===== src/rtl/fixed_point_divider.sv =====
// Sequential signed Q-format divider: radix-2 restoring division on magnitudes, round half away
// from zero, saturate. Define FIXED_POINT_DIVIDER_OVERFLOW_FLAG_EN to add the overflow output.
module fixed_point_divider #(
    parameter int unsigned EXP_WIDTH_A        = 15,
    parameter int unsigned EXP_WIDTH_B        = 15,
    parameter int unsigned EXP_WIDTH_QUOTIENT = 15
) (
    input  logic        clk,
    input  logic        reset,
    input  logic        enable,
    input  logic [15:0] A,
    input  logic [15:0] B,
    output logic [15:0] quotient,
    output logic        done,
    output logic        busy,
    output logic        div_by_zero
`ifdef FIXED_POINT_DIVIDER_OVERFLOW_FLAG_EN
    ,
    output logic        overflow
`endif
);

    localparam int S    = int'(EXP_WIDTH_QUOTIENT) - int'(EXP_WIDTH_A) + int'(EXP_WIDTH_B);
    localparam int N    = 16 + S;
    localparam int MagW = N + 1;
    localparam int CntW = $clog2(N + 1);

    if (S < 0 || S > 16) begin : g_bad_shift
        $fatal(1, "fixed_point_divider: derived shift out of range 0..16");
    end

    typedef enum logic [1:0] {StIdle, StDivide, StFinish} state_e;

    state_e          state_q, state_d;
    logic [N-1:0]    numer_q, numer_d;
    logic [N-1:0]    qraw_q, qraw_d;
    logic [16:0]     rem_q, rem_d;
    logic [15:0]     magb_q, magb_d;
    logic [CntW-1:0] cnt_q, cnt_d;
    logic            sign_q, sign_d;
    logic            sign_a_q, sign_a_d;
    logic            a_zero_q, a_zero_d;
    logic            bz_q, bz_d;
    logic [15:0]     quotient_q, quotient_d;
    logic            done_q, done_d;
    logic            busy_q, busy_d;
    logic            dbz_q, dbz_d;
    logic            ovf_q, ovf_d;

    logic [15:0]     a_mag, b_mag;
    logic [17:0]     trial;
    logic            round_up;
    logic [N:0]      mag_r;

    // 16-bit unsigned negation maps 0x8000 to 32768 without needing a 17th bit.
    assign a_mag = A[15] ? (~A + 16'd1) : A;
    assign b_mag = B[15] ? (~B + 16'd1) : B;

    assign trial    = {rem_q, numer_q[N-1]};
    assign round_up = ({rem_q, 1'b0} >= {2'b00, magb_q});
    assign mag_r    = {1'b0, qraw_q} + {{N{1'b0}}, round_up};

    always_comb begin
        state_d    = state_q;
        numer_d    = numer_q;
        qraw_d     = qraw_q;
        rem_d      = rem_q;
        magb_d     = magb_q;
        cnt_d      = cnt_q;
        sign_d     = sign_q;
        sign_a_d   = sign_a_q;
        a_zero_d   = a_zero_q;
        bz_d       = bz_q;
        quotient_d = quotient_q;
        done_d     = 1'b0;
        busy_d     = busy_q;
        dbz_d      = dbz_q;
        ovf_d      = ovf_q;

        unique case (state_q)
            StIdle: begin
                if (enable) begin
                    sign_d   = A[15] ^ B[15];
                    sign_a_d = A[15];
                    a_zero_d = (A == 16'd0);
                    magb_d   = b_mag;
                    numer_d  = N'(a_mag) << S;
                    rem_d    = '0;
                    qraw_d   = '0;
                    cnt_d    = CntW'(N);
                    bz_d     = (B == 16'd0);
                    busy_d   = 1'b1;
                    state_d  = StDivide;
                end
            end
            StDivide: begin
                // The count==0 pass is the extra edge that keeps latency at N+2.
                if (bz_q || cnt_q == '0) begin
                    state_d = StFinish;
                end else begin
                    if (trial >= {2'b00, magb_q}) begin
                        rem_d  = 17'(trial - {2'b00, magb_q});
                        qraw_d = {qraw_q[N-2:0], 1'b1};
                    end else begin
                        rem_d  = trial[16:0];
                        qraw_d = {qraw_q[N-2:0], 1'b0};
                    end
                    numer_d = {numer_q[N-2:0], 1'b0};
                    cnt_d   = cnt_q - CntW'(1);
                end
            end
            StFinish: begin
                done_d  = 1'b1;
                busy_d  = 1'b0;
                state_d = StIdle;
                if (bz_q) begin
                    dbz_d = 1'b1;
                    ovf_d = 1'b0;
                    if (a_zero_q) begin
                        quotient_d = 16'h0000;
                    end else if (sign_a_q) begin
                        quotient_d = 16'h8000;
                    end else begin
                        quotient_d = 16'h7FFF;
                    end
                end else begin
                    dbz_d = 1'b0;
                    ovf_d = 1'b0;
                    if (!sign_q && mag_r > MagW'(32767)) begin
                        quotient_d = 16'h7FFF;
                        ovf_d      = 1'b1;
                    end else if (sign_q && mag_r > MagW'(32768)) begin
                        quotient_d = 16'h8000;
                        ovf_d      = 1'b1;
                    end else if (sign_q) begin
                        quotient_d = 16'd0 - mag_r[15:0];
                    end else begin
                        quotient_d = mag_r[15:0];
                    end
                end
            end
            default: begin
                state_d = StIdle;
            end
        endcase
    end

    always_ff @(posedge clk or negedge reset) begin
        if (!reset) begin
            state_q    <= StIdle;
            numer_q    <= '0;
            qraw_q     <= '0;
            rem_q      <= '0;
            magb_q     <= '0;
            cnt_q      <= '0;
            sign_q     <= 1'b0;
            sign_a_q   <= 1'b0;
            a_zero_q   <= 1'b0;
            bz_q       <= 1'b0;
            quotient_q <= '0;
            done_q     <= 1'b0;
            busy_q     <= 1'b0;
            dbz_q      <= 1'b0;
            ovf_q      <= 1'b0;
        end else begin
            state_q    <= state_d;
            numer_q    <= numer_d;
            qraw_q     <= qraw_d;
            rem_q      <= rem_d;
            magb_q     <= magb_d;
            cnt_q      <= cnt_d;
            sign_q     <= sign_d;
            sign_a_q   <= sign_a_d;
            a_zero_q   <= a_zero_d;
            bz_q       <= bz_d;
            quotient_q <= quotient_d;
            done_q     <= done_d;
            busy_q     <= busy_d;
            dbz_q      <= dbz_d;
            ovf_q      <= ovf_d;
        end
    end

    assign quotient    = quotient_q;
    assign done        = done_q;
    assign busy        = busy_q;
    assign div_by_zero = dbz_q;

`ifdef FIXED_POINT_DIVIDER_OVERFLOW_FLAG_EN
    assign overflow = ovf_q;
`else
    logic unused_ovf;
    assign unused_ovf = ovf_q;
`endif

endmodule


===== config.mk =====
export PLATFORM = ihp-sg13g2
export DESIGN_NAME = fixed_point_divider
export DESIGN_NICKNAME = d
export VERILOG_FILES = /design/src/rtl/fixed_point_divider.sv
export SDC_FILE = /design/constraint.sdc
export NUM_CORES = 1
export LEC_CHECK = 0
export ABC_AREA = 1
export ABC_CLOCK_PERIOD_IN_PS = 3740
export BUFFER_PORTS_ARGS = -buffer_cell sg13g2_buf_4
export CAP_MARGIN = 40
export CORE_MARGIN = 24
export CORE_UTILIZATION = 49
export DETAILED_ROUTE_END_ITERATION = 10
export PLACE_DENSITY_LB_ADDON = 0.2
export SYNTH_ARGS = -nofsm -noshare
export SYNTH_HDL_FRONTEND = slang
export SYNTH_SLANG_ARGS = --single-unit

===== constraint.sdc =====
create_clock -name clk -period 3.74 [get_ports clk]
set_input_delay 0.187 -clock clk [delete_from_list [all_inputs] [get_ports clk]]
set_output_delay 0.187 -clock clk [all_outputs]
set_load 0.005 [all_outputs]

# Word level (Yosys, flattened, before mapping)
# Index checks and enable logic that the tools add are counted.
dict set report op_classes {
  magnitude_cmp 4
  n_mux 29
  reduce_logical 14
  n_bitwise 3
  n_addsub 6
  n_eq_ne 5
}
# op n
set ops {}
lappend ops {{$mux W16} 8}
lappend ops {{$mux W31} 4}
lappend ops {{$pmux W31 S2} 2}
lappend ops {{$mux W17} 3}
lappend ops {{$ge A18 B16 Y1} 2}
lappend ops {{$pmux W17 S2} 1}
lappend ops {{$add A16 B1 Y16 const B} 2}
lappend ops {{$add A31 B1 Y32} 1}
lappend ops {{$gt A32 B15 Y1 const B} 1}
lappend ops {{$gt A32 B16 Y1 const B} 1}
lappend ops {{$logic_not A16 Y1} 2}
lappend ops {{$not A16 Y16} 2}
lappend ops {{$sub A17 B16 Y17} 1}
lappend ops {{$sub A1 B16 Y16 const A} 1}
lappend ops {{$mux W5} 2}
lappend ops {{$pmux W5 S2} 1}
lappend ops {{$ne A2 B2 Y1 const B} 3}
lappend ops {{$reduce_and A2 Y1} 3}
lappend ops {{$logic_not A5 Y1} 1}
lappend ops {{$sub A5 B1 Y5 const B} 1}
lappend ops {{$mux W1} 4}
lappend ops {{$mux W2} 2}
lappend ops {{$pmux W2 S2} 1}
lappend ops {{$reduce_bool A2 Y1} 2}
lappend ops {{other kinds (9)} 10}
dict set report word_totals {
  wordCells 75
  input_bits 35
  output_inout_bits 19
  regBits 125
}

# Logic depth before layout (Yosys ltp)
# Gate-level depths: netlist of run 1.
dict set report depth {
  depth_word 7
  mapped_depth 31
  depth_no_buf 31
}

# Worst setup path before layout of run 1
# Ideal clock, no wire load.
dict set report synth_path {
  path_kind {reg2reg}
  startpoint {register rem_q[7]}
  endpoint {register quotient_q[3] (netlist: quotient[3])}
  path_slack_ns 1.019
  arrival_ns 2.597
  path_stages_with_launch 26
  cell_sequence {dfrbpq_1 buf_8 xnor2_1 nand2_2 nor2_2 nand2_2 nor2b_2 nand3_1 nand3_1 nand4_1 nor3_2 nand4_1 nor3_2 nand4_1 buf_4 nor3_2 nand3_1 nor2_2 nand2_2 nand2_2 nand4_1 nand3_1 buf_8 buf_16 nand3_1 a21oi_2}
}
dict set report synth_between {
  elab_chain_cells 7
  elab_cells_between_ends 11
  classes_between {2 x add/sub; 3 x order compare; 4 x mux; 2 x reduce/logical}
}
# element line_no
set synth_rtl {}
lappend synth_rtl {{from (decl)} 37} ;# logic [16:0] rem_q, rem_d;
lappend synth_rtl {{from (signal assigned)} 169} ;# rem_q <= rem_d;
lappend synth_rtl {{$ge A18 B16 Y1 (*)} 60} ;# assign round_up = ({rem_q, 1'b0} >= {2'b00, magb_q});
lappend synth_rtl {{$add A31 B1 Y32 (*)} 61} ;# assign mag_r = {1'b0, qraw_q} + {{N{1'b0}}, round_up};
lappend synth_rtl {{$gt A32 B16 Y1 / $sub A1 B16 Y16 (equally long branches)} {132, 136}}
lappend synth_rtl {{$logic_and A1 B1 Y1 / $mux W16 (equally long branches)} {132, 135}}
lappend synth_rtl {{$mux W16} 132} ;# end else if (sign_q && mag_r > MagW'(32768)) begin
lappend synth_rtl {{$mux W16 (*)} 129} ;# if (!sign_q && mag_r > MagW'(32767)) begin
lappend synth_rtl {{$mux W16 (*)} 116} ;# if (bz_q) begin
lappend synth_rtl {{to (signal assigned)} 176} ;# quotient_q <= quotient_d;
lappend synth_rtl {{to (decl)} 44} ;# logic [15:0] quotient_q, quotient_d;
# Every way passes the cells marked *; elsewhere a longest branch is shown, timed or not.
# A chain may end at the register's enable or synchronous reset.

# Final worst setup path of run 1
dict set report layout_path {
  startpoint {register rem_q[7]}
  endpoint {register quotient_q[9] (netlist: quotient[9])}
}
# Same word-level chain as after synthesis.

==> flow_metrics.tcl, run 1 <==
set metrics [dict create \
    numPortBuffers 53 \
    chipHeight_microns 208 \
    power.static_leakage_nw 732 \
    ff2ff_setup_slack_ps 420 \
    period_minus_slack_ps 3320 \
    clock_latency_ps 300 \
    path_clk_slew_ps 30 \
    ant_nets 0 \
    grt_remaining_overflow 0 \
    hp-class "in -> reg" \
    drtIter0Drc 227 \
    cp_common_cell "nand3_1" \
    synthCells 920 \
    swShare 0.325 \
    antenna_found_initial 0 \
    postCtsHoldBufs 0 \
    synth_area_leaders "dfrbpq_1 (43%), nand2_1 (8.8%), o21ai_1 (8.1%), nor2_1 (5.6%), a21oi_1 (5.3%)" \
    wl_per_cell_microns 20.4 \
    grt_usage 0.0665 \
    share_seq_of_total_power 0.435 \
    layout_commonest_cell "nand2_1" \
    p_sw_mw 1.80 \
    skew_ps 7.04 \
    timing.fmax_ghz 0.301 \
    pwr-share-comb 0.390 \
    outcome "complete, but fails checks" \
    syn_area_per_cell_sq_um 13.6 \
    max_stage_delay_ps 280 \
    dr.pass1.iters 4 \
    synth.net_count 955 \
    nFillCells 1418 \
    cts_buffer_depth 2 \
    drc 0 \
    worstMarginPinSlew_ps 362 \
    intPower_mw 3.75 \
    syn_area_sq_um 12500 \
    final_cell_mix "nand2_1 (152), o21ai_1 (112), inv_1 (110), dfrbpq_1 (110), nor2_1 (96)" \
    synthDistinctLibCells 33 \
    grt_max_degree 17 \
    ys.warnings.count 1 \
    netlist.area_leader.share 0.432 \
    taps 0 \
    gp_congestion 0.475 \
    hpwl_microns 16300 \
    initial_core_util 0.505 \
    viasPerCell 5.78 \
    cp_data_arrival_time_ps 3500 \
    cts.sinks 110 \
    fin_crit_sh 0.889 \
    yosys.area.top_type "dfrbpq_1" \
    fin_tns_setup_ps 0 \
    cts_root_buf "buf_8" \
    synth-seq-cells 110 \
    cts_buffers 17 \
    grt_pass1_vias 5958 \
    criticalPathCategory "reg -> reg" \
    worstPathMaxFanout 8 \
    finalHoldViolations 0 \
    core_area_sq_um 24700 \
    post-cts-setup-buffers 0 \
    antenna_cells 0 \
    crit_chain "xnor2_1, nand2_2, nor2_2, nand2_2, nor2b_2, nand3_1, nand3_1, nand4_1, nor3_2, nand4_1, nor3_2, nand4_1, nor3_2, nand3_1, nor2_2, nand2_2, nand2_2, nand4_1, nand3_1, buf_1, nand3_1, a21oi_2" \
    placementRows 41 \
    wl_microns 20700 \
    crit_path_top_delay_cell "nor3_2" \
    p_per_area_nw_per_um2 395 \
    post-place-ws_ps 405 \
    slew_violations 0 \
    p_clk_frac 0.175 \
    drv_fanout 1 \
    ctsResizeCount 0 \
    dieArea_sq_um 43100 \
    vias 5861 \
    die_x_microns 208 \
    cp.required_ps 3920 \
    synth-seq-area-share 0.432 \
    drv_cap 0 \
    finalNetCount 1049 \
    violations "max-fanout violations" \
    rsz0062_at_grt "false" \
    endpoint_kind "flip-flop" \
    startpoint_type "flip-flop" \
    drive_gt1_frac 0.119 \
    max_slew_margin 0.856 \
    area_growth_pct 12.7 \
    cts_tree "built" \
    final-setup-viol-count 0 \
    ctsHtreeMaxLevel 4 \
    irDropWorstVdd_uv 3690 \
    pin_count 54 \
    finalWorstSetupSlack_ps 415 \
    grt_pass1_wl_microns 34300 \
]
==> worst paths after layout <==
path / depth (start not counted) / to / from
min in group asynchronous: 1 / numer_q[20]$_DFFE_PN0P_ / reset
worst max-delay path: 22 / quotient[9]$_DFFE_PN0P_ / rem_q[7]$_DFFE_PN0P_
max in group asynchronous: 5 / quotient[2]$_DFFE_PN0P_ / reset
worst min-delay path: 3 / busy$_DFFE_PN0P_ / enable
worst max register to register: 22 / quotient[9]$_DFFE_PN0P_ / rem_q[7]$_DFFE_PN0P_
worst min register to register: 2 / qraw_q[20]$_DFFE_PN0P_ / qraw_q[20]$_DFFE_PN0P_
==> sequential cells by signal (all words and copies together) (netlist names), 2 cells and up <==
register,cells
cnt_q,5
magb_q,16
numer_q,16
qraw_q,31
quotient,16
rem_q,17
state_q,2
==> final cells by class <==
| class | count | area (sq um) | share of cell area |
|---|---|---|---|
| flip-flops and latches | 110 | 5390 | 0.383 |
| clock buffers | 17 | 749 | 0.0533 |
| repair buffers | 115 | 1220 | 0.0867 |
| clock inverters | 2 | 10.9 | 0.000774 |
| multi-input cells | 653 | 6040 | 0.430 |
| inverters | 117 | 653 | 0.0465 |
==> critical path: cells and delay by family (launching register included) <==
| kind | cells | cell delay, ps |
|---|---|---|
| simple gates | 19 | 2550 |
| flops | 1 | 230 |
| buf+inv | 1 | 180 |
| xor+xnor | 1 | 160 |
| compound gates | 1 | 70 |
==> routing by layer <==
layer / part of all wire / vias up / track usage / wire length, microns
Metal4: 0.012 / 2 / 0 / 244
Metal3: 0.45 / 43 / 0.112 / 9390
Metal5: 0.0016 / - / 0 / 34
Metal2: 0.53 / 2574 / 0.158 / 11000
Metal1: - / 3242 / - / -
==> cells in the mapped netlist, drive strengths merged <==
| library cell | instances |
|---|---|
| nand2 | 169 |
| inv | 117 |
| o21ai | 112 |
| dfrbpq | 110 |
| nor2 | 105 |
| a21oi | 82 |
| nand3 | 52 |
| buf | 40 |
| xnor2 | 36 |
| xor2 | 24 |
| nand2b | 19 |
| nor3 | 16 |
| nand4 | 11 |
| a21o | 8 |
| a22oi | 5 |
| nand3b | 5 |
| and2 | 2 |
| nor2b | 2 |
| a221oi | 1 |
| mux2 | 1 |
| nor4 | 1 |
| or2 | 1 |
| or3 | 1 |
==> logic make-up (layout without fill, tap and decap cells) <==
logic type / count (synthesis) / in the layout / share of synthesized area
and+or+nand+nor: 384 / 384 / 0.254
AOI/OAI and AO/OA: 208 / 208 / 0.159
DFF: 110 / 110 / 0.432
xor gates and xnor gates: 60 / 60 / 0.0698
muxes: 1 / 1 / 0.00145
buffers and inverters: 157 / 251 / 0.0839
==> power groups by stage <==
stage | Clock [mW] | Sequential, mW | Combinational (mW)
after global routing | 1.03 | 2.46 | 2.48
after detailed placement | 0 | 2.43 | 2.17
after CTS | 0.988 | 2.42 | 2.19
final | 0.970 | 2.42 | 2.17
after global placement | 0 | 2.42 | 2.16
after floorplan | 0 | 2.38 | 1.69
==> through the flow <==
step                      area [sq um]  utilization  total power [mW]  cells  hold slack [ps]
after global routing             14100        0.569              5.97   1014             52.0
after CTS                        14100        0.569              5.60   1014             54.5
after floorplan                  12500            -              4.08    920              266
after detailed placement         13300        0.539              4.61    995              281
final                            14100        0.569              5.56   1014             75.3
after global placement           13300        0.539              4.58    995              283
(Power assumes the default switching activity.)
==> inputs of run 2 (changes only) <==
Settings changed: ABC_AREA 1 to not set, ABC_CLOCK_PERIOD_IN_PS 3740 to not set, TNS_END_PERCENT set to 1.
==> run 2 against run 1 <==
Compared with the run above:
- the flow still finishes with violations (max-fanout violations)
- non-clock buffer count rose by 6
- wire length grew 9.9%
- via count is 1.6% higher
- critical path depth decreased by 10
- setup slack better by 1000 ps
- maximum frequency up 44%
- sequential power grew 8%
- sequential share of layout area is 0.89 points higher
- critical path type unchanged
- largest power group unchanged
- highest routed layer is now Metal4
==> flow_metrics.tcl, run 2 <==
set metrics [dict create \
    outcome "complete, but fails checks" \
    violations "max-fanout violations" \
    grt_usage 0.0726 \
    max_slew_margin 0.858 \
    clock_latency_ps 300 \
    die_x_microns 208 \
    antenna_cells 0 \
    crit_path_top_delay_cell "nor4_1" \
    grtUsagemetal4 0 \
    finalHoldViolations 0 \
    irDropWorstVdd_uv 10300 \
    synth-seq-area-share 0.432 \
    slew_violations 0 \
    fin_tns_setup_ps 0 \
    final_cell_mix "o21ai_1 (116), dfrbpq_1 (110), nand2_1 (70)" \
    path_clk_slew_ps 30 \
    timing.fmax_ghz 0.434 \
    crit_buf_inv 2 \
    taps 0 \
    synth.net_count 867 \
    ctsResizeCount 0 \
    worstMarginPinSlew_ps 355 \
    cp_top_family "simple AND/OR/NAND/NOR gates" \
    dp_cells 887 \
    wl_microns 22700 \
    drv_cap 0 \
    synth-seq-cells 110 \
    dieArea_sq_um 43100 \
    synth_most_common_cell "o21ai_1" \
    postCtsHoldBufs 0 \
    grt_pass1_vias 6048 \
    final-setup-viol-count 0 \
    synthFlopType "dfrbpq_1" \
    placementRows 41 \
    grt_remaining_overflow 0 \
    max_stage_delay_ps 300 \
    reg.largest.list "qraw_q: 31 flops, rem_q: 17 flops" \
    use_metal3 0.120 \
    numPortBuffers 53 \
    hpwl_microns 18000 \
    gp_congestion 0.518 \
    vias 5953 \
    startpoint_type "flip-flop" \
    criticalPathCategory "reg -> reg" \
    top_usage_layer "Metal2" \
    finalNetCount 941 \
    synthTopCellsByCount "o21ai_1 (116), dfrbpq_1 (110), nand2_1 (70)" \
    drtIter0Drc 401 \
    cp_data_arrival_time_ps 2460 \
    largest_register_ffs 31 \
    syn_area_per_cell_sq_um 15.0 \
    period_minus_slack_ps 2300 \
    cp.required_ps 3900 \
    grt_max_degree 17 \
    drc 0 \
    antenna_found_initial 0 \
    crit_chain "buf_1, xnor2_1, nand4_1, nor4_1, nand3_1, a21o_1, a21oi_2, buf_1, nand3_1, a22oi_1, xnor2_1, a221oi_1" \
    worstPathMaxFanout 8 \
    hp-class "in -> reg" \
    fin_crit_sh 0.616 \
    p_per_area_nw_per_um2 422 \
    drive_gt1_frac 0.0883 \
    endpoint_kind "flip-flop" \
    netlist.area_leader.share 0.432 \
    synthCells 832 \
    synthDistinctLibCells 39 \
    yosys.area.top_type "dfrbpq_1" \
    dr.pass1.iters 4 \
    rsz0062_at_grt "false" \
    cts.sinks 110 \
    power.static_leakage_nw 767 \
    largest-register "qraw_q" \
    instances_no_fill 906 \
    core_area_sq_um 24700 \
    pin_count 54 \
    ys.warnings.count 1 \
    wl_per_cell_microns 25.1 \
    cts_root_buf "buf_8" \
    post-cts-setup-buffers 0 \
    layout_commonest_cell "o21ai_1" \
    grt_util_metal2 0.176 \
    cts_buffer_depth 2 \
    viasPerCell 6.57 \
    synth_area_leaders "dfrbpq_1 (43%), o21ai_1 (8.4%), xnor2_1 (5.2%), nand2_1 (4.1%), nand3_1 (4.1%)" \
    skew_ps 10.6 \
    initial_core_util 0.505 \
    ctsHtreeMaxLevel 4 \
    cts_buffers 17 \
    ant_nets 0 \
    cts_tree "built" \
    area_growth_pct 10.2 \
    grt_pass1_wl_microns 37300 \
    drv_fanout 1 \
    syn_area_sq_um 12500 \
    chipHeight_microns 208 \
]
-- run 2: path summary, 6_finish.rpt --
path | from | to | slack [ps] | cells after the start
worst max-delay path | magb_q[6]$_DFFE_PN0P_ | quotient[8]$_DFFE_PN0P_ | 1440 | 12
worst min-delay path | A[0] | numer_q[15]$_DFFE_PN0P_ | 70 | 3
worst max register to register | magb_q[6]$_DFFE_PN0P_ | quotient[8]$_DFFE_PN0P_ | 1440 | 12
worst min register to register | numer_q[23]$_DFFE_PN0P_ | numer_q[23]$_DFFE_PN0P_ | 290 | 2
max in group asynchronous | reset | qraw_q[7]$_DFFE_PN0P_ | 2820 | 5
min in group asynchronous | reset | quotient[13]$_DFFE_PN0P_ | 100 | 1
-- run 2: final cells by class --
class / instances / area, sq um
inverter: 68 / 372
fill: 1344 / 11000
sequential: 110 / 5390
timing repair buffer: 121 / 1260
clock inverter: 2 / 10.9
clock buffer: 17 / 749
multi-input combinational: 588 / 5960
-- run 2: cell families after synthesis --
| family | Yosys count | share of synthesized area |
|---|---|---|
| simple gates | 305 | 0.219 |
| compound gates | 208 | 0.170 |
| buf+inv | 134 | 0.0899 |
| flops | 110 | 0.432 |
| xor+xnor | 71 | 0.0826 |
| mux | 4 | 0.00582 |
-- run 2: worst min-delay path, cell delays in order --
cell	delay, ps
buf_4	60
nand3_1	40
o21ai_1	40
-- run 2: per-stage QoR --
| step | utilization | instance area (sq um) | setup WS [ps] | hold slack [ps] | power, mW |
|---|---|---|---|---|---|
| final | 0.556 | 13700 | 1440 | 69.5 | 5.79 |
| after floorplan | - | 12500 | 1880 | 263 | 4.31 |
| after global placement | 0.526 | 13000 | 1570 | 275 | 4.75 |
| after detailed placement | 0.526 | 13000 | 1490 | 277 | 4.82 |
| after CTS | 0.556 | 13700 | 1470 | 53.0 | 5.81 |
| after global routing | 0.556 | 13700 | 1240 | 64.2 | 6.17 |
-- run 2: power by group --
part | internal [mW] | total, mW | switching [mW]
logic | 0.969 | 2.21 | 1.24
registers | 2.30 | 2.61 | 0.315
clock network | 0.642 | 0.970 | 0.328
total | 3.91 | 5.79 | 1.89
-- run 2: layer usage --
metal	vias up	routed length, microns
Metal1	3090	-
Metal2	2736	11600
Metal3	127	10500
Metal4	0	630
Metal5	-	0
==> inputs of run 3 (changes only) <==
Settings changed: ABC_AREA set to 1.
Clock period 3.74 ns to 2.3 ns, I/O delays scaled along.
==> run 3 against run 2 <==
Compared with the run above:
- the flow finishes with violations (max-fanout violations, negative setup slack)
- critical path type unchanged
- wire length shrank 4.1%
- register-to-register slack worse by 1900 ps
- clock power grew 63%
- count of clock-buffer cells in the layout unchanged
- core utilization rose by 6.4 points
- hold slack worse by 36 ps
==> flow_metrics.tcl, run 3 (same netlist as run 1, synthesis figures left out) <==
set metrics [dict create \
    worstMarginPinSlew_ps 363 \
    vias 6257 \
    startpoint "magb_q[15]$_DFFE_PN0P_" \
    cp.required_ps 2480 \
    reg.largest.list "qraw_q: 31 flops, rem_q: 17 flops" \
    hpwl_microns 17200 \
    final-setup-viol-count 16 \
    drv_cap 0 \
    gp_congestion 0.481 \
    hp-start "B[1]" \
    dp_cells 1136 \
    hold_path_depth 3 \
    slew_violations 0 \
    routed-wl-metal4_microns 286 \
    dr.pass1.iters 4 \
    finalWorstSetupSlack_ps -469 \
    ant_nets 0 \
    outcome "complete, but fails checks" \
    cp_data_arrival_time_ps 2940 \
    antenna_cells 0 \
    ff2ff_setup_slack_ps -470 \
    power.static_leakage_nw 674 \
    hold_end "magb_q[1]$_DFFE_PN0P_" \
    finalNetCount 1200 \
    taps 0 \
    ctsHtreeMaxLevel 4 \
    drv_fanout 1 \
    cp_common_cell "nand3_1" \
    fin_crit_sh 1.20 \
    endpoint_kind "flip-flop" \
    skew_ps 5.97 \
    numPortBuffers 53 \
    largest-register "qraw_q" \
    drc 0 \
    irDropWorstVdd_uv 14700 \
    core_area_sq_um 24700 \
    pin_count 54 \
    period_minus_slack_ps 2770 \
    cts_root_buf "buf_8" \
    p_per_area_nw_per_um2 628 \
    criticalPathCategory "reg -> reg" \
    cts_buffer_depth 2 \
    timing.fmax_ghz 0.361 \
    clock_latency_ps 300 \
    hold-worst-slack_ps 33.2 \
    final_cell_mix "buf_1 (199), nand2_1 (146), o21ai_1 (112)" \
    wl_metal2_microns 12100 \
    nFillCells 1337 \
    drive_gt1_frac 0.130 \
    post-place-ws_ps -581 \
    viasPerCell 5.37 \
    crit_chain "nand2b_2, nand2_2, nor2_2, nand2_2, nor2_2, nand3_1, nand3_1, nand3_1, nor3_2, nand3_1, nor3_2, nand3_1, nor3_2, nand3_1, nor3_2, nor2_1, nor2_1, nand2_1, nor2_2, nand4_1, nand3_1, buf_2, nand3_1, a21oi_2" \
    layout_commonest_cell "buf_1" \
    grt_max_degree 17 \
    path_clk_slew_ps 30 \
    crit_buf_inv 1 \
    initial_core_util 0.505 \
    grt_remaining_overflow 0 \
    largest_register_ffs 31 \
    finalHoldViolations 0 \
    rsz0062_at_grt "true" \
    hp-class "in -> reg" \
    die_x_microns 208 \
    crit_path_top_delay_cell "dfrbpq_1" \
    dr.max_layer_used "Metal4" \
    seq_area_sq_um 5400 \
    grt_pass1_wl_microns 36500 \
    multi_input_area_sq_um 6100 \
    max_slew_margin 0.855 \
    wl_metal3_microns 9380 \
    max_stage_delay_ps 200 \
    grt_pass1_vias 6368 \
    r2r_cells 24 \
    drtIter0Drc 232 \
    wl_per_cell_microns 18.7 \
    cts_buffers 17 \
    area_growth_pct 22.8 \
    chipHeight_microns 208 \
    placementRows 41 \
    rr_endpoint "quotient[6]$_DFFE_PN0P_" \
    r2r_start "magb_q[15]$_DFFE_PN0P_" \
    wl_microns 21800 \
    power_mw 9.62 \
    cts_tree "built" \
    dieArea_sq_um 43100 \
    instances_no_fill 1165 \
    grt_usage 0.0703 \
    antenna_found_initial 0 \
    cts.sinks 110 \
    worstPathMaxFanout 8 \
    cp_top_family "simple AND/OR/NAND/NOR gates" \
    startpoint_type "flip-flop" \
    violations "max-fanout violations, negative setup slack" \
]
## run 3: cell count changes in the layout (fill, tap and decap cells not counted), sizes merged, moves of 31 or more
cell,previous run,this run
inv,70,119
nor2,39,105
nor2b,33,2
buf,138,280
nand2,70,169
a21oi,37,82
## run 3: final cells by class
cell class	count	share of cell area
Clock buffer	17	0.0489
Clock inverter	2	0.000711
Inverter	117	0.0426
Multi-Input combinational cell	653	0.398
Sequential cell	110	0.353
Timing Repair Buffer	266	0.157
## run 3: power by group
group          switching (mW)  internal, mW
Clock                   0.533          1.04
Sequential              0.277          3.65
Combinational            2.29          1.83
Total                    3.10          6.52
## run 3: layer usage
metal	global-route usage	up-vias
Metal5	0	-
Metal4	0	0
Metal3	0.114	57
Metal1	-	3548
Metal2	0.173	2652
## run 3: how the worst max path moves through the flow
stage / end / slack [ps] / depth (start not counted)
detailed placement: quotient[6]$_DFFE_PN0P_ / -580 / 26
floorplan: quotient[3]$_DFFE_PN0P_ / -420 / 25
finish: quotient[6]$_DFFE_PN0P_ / -470 / 24
global route: quotient[8]$_DFFE_PN0P_ / -770 / 28
global placement: quotient[6]$_DFFE_PN0P_ / -520 / 26
CTS: quotient[6]$_DFFE_PN0P_ / -450 / 25
## run 3: repair_timing
item / CTS / global route
endpoints found under the setup margin: 16 / 19
pin swaps: 10 / 8
resized for setup: 17 / 4
hold buffers: 3 / 0
endpoints found under the hold margin: 3 / 0
cloned: 0 / 0
setup buffers: 5 / 2
## run 3: per-stage QoR
step	area [sq um]	utilization	TNS (ps)
5_1_grt	15300	0.620	-12000
6_report	15300	0.620	-7110
3_5_place_dp	14400	0.582	-8870
2_1_floorplan	12500	-	-6030
4_1_cts	15300	0.619	-6710
3_3_place_gp	14400	0.582	-8000
## run 3: worst min-delay path: cells and delay by family
kind / cells / cell delay (ps)
buffers and inverters: 1 / 60
AOI/OAI and AO/OA: 2 / 120
